--- src/rtl/vga_tim_pkg.sv ---
// Shared definitions for the VGA timing controller: register map, field
// positions, FSM encoding and the bundled timing record.
package vga_tim_pkg;

    localparam logic [2:0] ADR_HTIM0 = 3'd0;
    localparam logic [2:0] ADR_HTIM1 = 3'd1;
    localparam logic [2:0] ADR_VTIM0 = 3'd2;
    localparam logic [2:0] ADR_VTIM1 = 3'd3;
    localparam logic [2:0] ADR_POL   = 3'd4;

    localparam int SYNC_MSB = 31;
    localparam int SYNC_LSB = 24;
    localparam int GDEL_MSB = 23;
    localparam int GDEL_LSB = 16;
    localparam int GATE_MSB = 31;
    localparam int GATE_LSB = 16;
    localparam int LEN_MSB  = 15;
    localparam int LEN_LSB  = 0;
    localparam int POL_MSB  = 3;
    localparam int POL_LSB  = 0;

    typedef enum logic [1:0] {
        ST_OFF  = 2'd0,
        ST_LOAD = 2'd1,
        ST_RUN  = 2'd2,
        ST_PEND = 2'd3
    } state_t;

    // pol = {HSyncL, VSyncL, CSyncL, BlankL}
    typedef struct packed {
        logic [7:0]  hsync;
        logic [7:0]  hgdel;
        logic [15:0] hgate;
        logic [15:0] hlen;
        logic [7:0]  vsync;
        logic [7:0]  vgdel;
        logic [15:0] vgate;
        logic [15:0] vlen;
        logic [3:0]  pol;
    } timing_t;

endpackage

--- src/rtl/vga_tim_chk.sv ---
// Limit check for one axis: the sync, back-porch and gate intervals must fit
// inside a non-zero line/frame length.
module vga_tim_chk (
    input  logic [7:0]  Tsync,
    input  logic [7:0]  Tgdel,
    input  logic [15:0] Tgate,
    input  logic [15:0] Tlen,
    output logic        err
);

    logic [16:0] w_sum;

    // 17 bits holds 255+255+65535 without wrapping
    assign w_sum = {9'd0, Tsync} + {9'd0, Tgdel} + {1'b0, Tgate};
    assign err   = (Tlen == 16'd0) || (w_sum > {1'b0, Tlen});

endmodule

--- src/rtl/vga_tim_ctrl.sv ---
// Shadow/active timing register pair for a VGA timing generator; a commit is
// applied only at end of frame so the generator never sees a torn update.
module vga_tim_ctrl
    import vga_tim_pkg::*;
(
    input  logic        clk,
    input  logic        rst,
    input  logic        ena,
    input  logic        we,
    input  logic [2:0]  adr,
    input  logic [31:0] dat_i,
    input  logic        commit,
    input  logic        eof,
    output logic        tgen_rst,
    output logic [7:0]  Thsync,
    output logic [7:0]  Thgdel,
    output logic [15:0] Thgate,
    output logic [15:0] Thlen,
    output logic [7:0]  Tvsync,
    output logic [7:0]  Tvgdel,
    output logic [15:0] Tvgate,
    output logic [15:0] Tvlen,
    output logic        HSyncL,
    output logic        VSyncL,
    output logic        CSyncL,
    output logic        BlankL,
    output logic        busy,
    output logic        done,
    output logic        cfg_err
);

    timing_t r_shadow;
    timing_t r_active;
    state_t  r_state;
    state_t  w_next;
    logic    r_wasLoad;
    logic    w_hErr;
    logic    w_vErr;

    always_ff @(posedge clk or posedge rst) begin
        if (rst) begin
            r_shadow <= '0;
        end else if (we) begin
            case (adr)
                ADR_HTIM0: begin
                    r_shadow.hsync <= dat_i[SYNC_MSB:SYNC_LSB];
                    r_shadow.hgdel <= dat_i[GDEL_MSB:GDEL_LSB];
                end
                ADR_HTIM1: begin
                    r_shadow.hgate <= dat_i[GATE_MSB:GATE_LSB];
                    r_shadow.hlen  <= dat_i[LEN_MSB:LEN_LSB];
                end
                ADR_VTIM0: begin
                    r_shadow.vsync <= dat_i[SYNC_MSB:SYNC_LSB];
                    r_shadow.vgdel <= dat_i[GDEL_MSB:GDEL_LSB];
                end
                ADR_VTIM1: begin
                    r_shadow.vgate <= dat_i[GATE_MSB:GATE_LSB];
                    r_shadow.vlen  <= dat_i[LEN_MSB:LEN_LSB];
                end
                ADR_POL: r_shadow.pol <= dat_i[POL_MSB:POL_LSB];
                default: ;
            endcase
        end
    end

    // The copy uses the shadow as it was before this edge, so a write landing
    // in the LOAD cycle is not forwarded into the active set.
    always_ff @(posedge clk or posedge rst) begin
        if (rst) begin
            r_active <= '0;
        end else if (r_state == ST_LOAD) begin
            r_active <= r_shadow;
        end
    end

    vga_tim_chk u_hChk (
        .Tsync (r_shadow.hsync),
        .Tgdel (r_shadow.hgdel),
        .Tgate (r_shadow.hgate),
        .Tlen  (r_shadow.hlen),
        .err   (w_hErr)
    );

    vga_tim_chk u_vChk (
        .Tsync (r_shadow.vsync),
        .Tgdel (r_shadow.vgdel),
        .Tgate (r_shadow.vgate),
        .Tlen  (r_shadow.vlen),
        .err   (w_vErr)
    );

    assign cfg_err = w_hErr | w_vErr;

    always_ff @(posedge clk or posedge rst) begin
        if (rst) begin
            r_state   <= ST_OFF;
            r_wasLoad <= 1'b0;
        end else begin
            r_state   <= w_next;
            r_wasLoad <= (r_state == ST_LOAD);
        end
    end

    // Dropping ena overrides every other transition, including a pending load.
    always_comb begin
        w_next = r_state;
        if (!ena) begin
            w_next = ST_OFF;
        end else begin
            case (r_state)
                ST_OFF:  if (!cfg_err) w_next = ST_LOAD;
                ST_LOAD: w_next = ST_RUN;
                ST_RUN:  if (commit && !cfg_err) w_next = ST_PEND;
                ST_PEND: if (eof) w_next = ST_LOAD;
                default: w_next = ST_OFF;
            endcase
        end
    end

    always_comb begin
        tgen_rst = 1'b1;
        busy     = 1'b0;
        done     = 1'b0;
        case (r_state)
            ST_RUN: begin
                tgen_rst = 1'b0;
                done     = r_wasLoad;
            end
            ST_PEND: begin
                tgen_rst = 1'b0;
                busy     = 1'b1;
            end
            default: ;
        endcase
    end

    assign Thsync = r_active.hsync;
    assign Thgdel = r_active.hgdel;
    assign Thgate = r_active.hgate;
    assign Thlen  = r_active.hlen;
    assign Tvsync = r_active.vsync;
    assign Tvgdel = r_active.vgdel;
    assign Tvgate = r_active.vgate;
    assign Tvlen  = r_active.vlen;
    assign {HSyncL, VSyncL, CSyncL, BlankL} = r_active.pol;

endmodule

--- config.mk ---
export PLATFORM = ihp-sg13g2
export DESIGN_NAME = vga_tim_ctrl
export DESIGN_NICKNAME = d
export VERILOG_FILES = /design/src/rtl/vga_tim_pkg.sv /design/src/rtl/vga_tim_chk.sv /design/src/rtl/vga_tim_ctrl.sv
export SDC_FILE = /design/constraint.sdc
export NUM_CORES = 1
export LEC_CHECK = 0
export ABC_AREA = 1
export BUFFER_PORTS_ARGS = -buffer_cell sg13g2_buf_2
export CAP_MARGIN = 40
export CORE_MARGIN = 24
export CORE_UTILIZATION = 53
export CTS_BUF_LIST = sg13g2_buf_2
export CTS_CLUSTER_DIAMETER = 100
export DETAILED_ROUTE_END_ITERATION = 12
export PLACE_DENSITY = 0.8
export SYNTH_ARGS = -nofsm -noshare
export SYNTH_HDL_FRONTEND = slang
export SYNTH_SLANG_ARGS = --single-unit
--- constraint.sdc ---
create_clock -name clk -period 4.05 [get_ports clk]
set_clock_uncertainty 0.2 [all_clocks]
set_input_delay 0 -clock clk [delete_from_list [all_inputs] [get_ports clk]]
set_output_delay 0 -clock clk [all_outputs]
set_load 0.03 [all_outputs]
==> flow_summary.ini <==
[floorplanning]
die_x_um = 231.8
fp.dieH_um = 231.8
core-area_um2 = 32580
std_cell_rows = 47
start_util_pct = 54.97
nWellTaps = 0
die_area_um2 = 53740
io_pins = 145

[grt]
grt_pass1_vias = 8235
overflow = 0
grt_start_max_net_pins = 9
antenna_found_initial = 0
grt_util_all_layers_pct = 9.329
grt_pass1_wl_um = 58440

[layout]
nFillCells = 1594
final_layout_size_suffix_gt1_share_pct = 16.87
fin_util_pct = 64.85
final_nets = 1451
final_cells = 1411
fin_area_um2 = 21130
antennaDiodeCount = 0
area_growth_pct = 17.98

[placement]
dpl.hpwl_um = 28950
numPortBuffers = 144
pre_cts_slack_ns = 0.9629
place_area_um2 = 19480
dpl.cell_count = 1285
place_congestion = 0.5200

[critical_path]
reg2reg_to = r_state[1]$_DFFE_PP0P_
regToRegSetupSlack_ns = 0.17
worst_ep_arrival_time_ns = 4.00
slowest_stage = dlygate4sd3_1
r2r_cells = 35
slowest_delay_ns = 0.39
critPathKind = flop to flop
crit_buf_inv = 3
crit_path_start_kind = flop
worstSetupEndpointType = flop
rr_startpoint = r_shadow[36]$_DFFE_PP0P_
crit_fanout = 4
path_delay_family = simple AND/OR/NAND/NOR gates
required_ns = 4.17
cp_common_cell = nand2_1

[sta]
fin_ws_ns = 0.1664
max-slew-margin-rel_pct = 82.31
maxSlewViolCount = 0
fin_crit_ns = 3.884
worst_slew_pin_slew_ns = 0.4436
setup-violations-final = 0
timing.final.crit_share_pct = 95.89
hold_viol_final = 0
drv_fanout = 0
fmax_ghz = 0.2575

[clock_network]
tritoncts = done
clockBufferDepth = 3
clock-sinks = 203
cts-root-buf = buf_2
cts_buffers = 31
clk_pin_slew_ns = 0.09
clk-insertion-delay-late_ns = 0.44
htree_levels = 2

[synthesis]
synth_top_cells_by_area = dfrbpq_1, nand2_1, o21ai_1, mux2_1, inv_1
yosysWarnings = 1
yosysUniqueCellTypes = 28
syn_nets = 1143
ys_top_cells_by_count = nand2_1, dfrbpq_1, o21ai_1
synth.top_cell.area_share_pct = 55.54
yosysSeqAreaShare_pct = 55.54
dominantRegCellSynth = dfrbpq_1
yosys.area.top_type = dfrbpq_1
syn_inst = 1102
synth_seq_cells = 203
synth_most_common_cell = nand2_1
synth.avg_cell_area_um2 = 16.25
synth_area_um2 = 17910

[hold_path]
hold_depth = 4
hold-path-endpoint = r_shadow[40]$_DFFE_PP0P_
hold_class = primary input to flop
hp-start = dat_i[20]

[detailed_routing]
avgViaCountPerCell = 6.057
postRouteAntennaNets = 0
drt_iter0_markers = 438
routedWlPerCell_um = 27.81
vias = 8547
post-route-drc-count = 0
routed_wirelength_um = 39240
drt_pre_antenna_iters = 4

[power_and_ir_drop]
p_leak_uw = 0.8491
p_per_area_nw_per_um2 = 326.0
ir_drop_mv = 6.989
power_uw = 6887

[outcome]
status = completed

[run]
drv_cap = 0
## power breakdown
part / internal (µW) / total, µW / switching, µW
logic: 977 / 2440 / 1460
registers: 3560 / 3860 / 295
clock network: 165 / 587 / 422
## state kept, by name, summed over array words and instances (netlist names), 16 cells and up
name and cells:
Thgate 16, Thlen 16, Tvgate 16, Tvlen 16
r_shadow 100
## area by class of cell
cell class	instances	area, µm²	share of cell area, %
multi-input combinational	742	7051	33.38
clock inverter	1	10.89	0.05153
inverter	113	615.1	2.912
timing repair buffer	319	3190	15.10
clock buffer	33	299.4	1.417
sequential	203	9959	47.14
## kinds of logic after synthesis
family / after synthesis / share of synthesized area, %
AOI/OAI and AO/OA: 183 / 9.352
muxes: 52 / 5.279
and+or+nand+nor: 460 / 20.71
DFF: 203 / 55.54
xor gates and xnor gates: 47 / 3.810
buffers and inverters: 157 / 5.310
## metrics by stage
step	hold WS [ns]	TNS [ns]
4_1_cts	0.002605	0
3_5_place_dp	-0.02171	0
5_1_grt	0.01339	-0.1005
2_1_floorplan	-0.1045	0
6_report	0.04196	0
3_3_place_gp	-0.02405	0
## worst min-delay path: stages
cell and delay (ns):
dlygate4sd3_1 0.36, buf_2 0.08, inv_1 0.12, o21ai_1 0.09
## per-layer routing
metal / routed length (µm) / track usage [%]
Metal2: 20160 / 23.43
Metal3: 16170 / 13.98
Metal4: 2907 / 1.029
Metal5: 3 / 0
## layout by cell type (no fill, tap or decap), types with 8 or more instances in the layout
cell type	synthesis	final
xnor2_1	26	26
dlygate4sd3_1	0	67
buf_1	43	105
nor2_1	84	82
nand2b_1	10	10
nand2_1	244	235
inv_1	113	113
dfrbpq_2	0	8
dfrbpq_1	203	195
a21oi_1	64	64
o21ai_1	114	114
nand3_1	53	53
nand2_2	30	39
xor2_1	21	21
nor4_1	10	10
mux2_1	51	51
buf_2	0	180
## worst max-delay path by stage
stage | startpoint | end | slack, ns | cells after the start
after floorplan | rst | BlankL$_DFFE_PP0P_ | 0.20 | 1
after global placement | r_shadow[92]$_DFFE_PP0P_ | r_state[1]$_DFFE_PP0P_ | 1.03 | 28
after detailed placement | r_shadow[92]$_DFFE_PP0P_ | r_state[1]$_DFFE_PP0P_ | 0.96 | 27
after CTS | r_shadow[85]$_DFFE_PP0P_ | r_state[1]$_DFFE_PP0P_ | 0.21 | 30
after global routing | r_shadow[36]$_DFFE_PP0P_ | r_state[1]$_DFFE_PP0P_ | -0.10 | 35
final | r_shadow[36]$_DFFE_PP0P_ | r_state[1]$_DFFE_PP0P_ | 0.17 | 35
## repair_timing
item,in CTS,in global routing
setup buffers,0,25
hold buffers,66,1
resized for setup,0,19
hold endpoints to repair,121,4
endpoints found under the setup margin,0,1
Note: power is estimated with default switching activity, not from simulation.
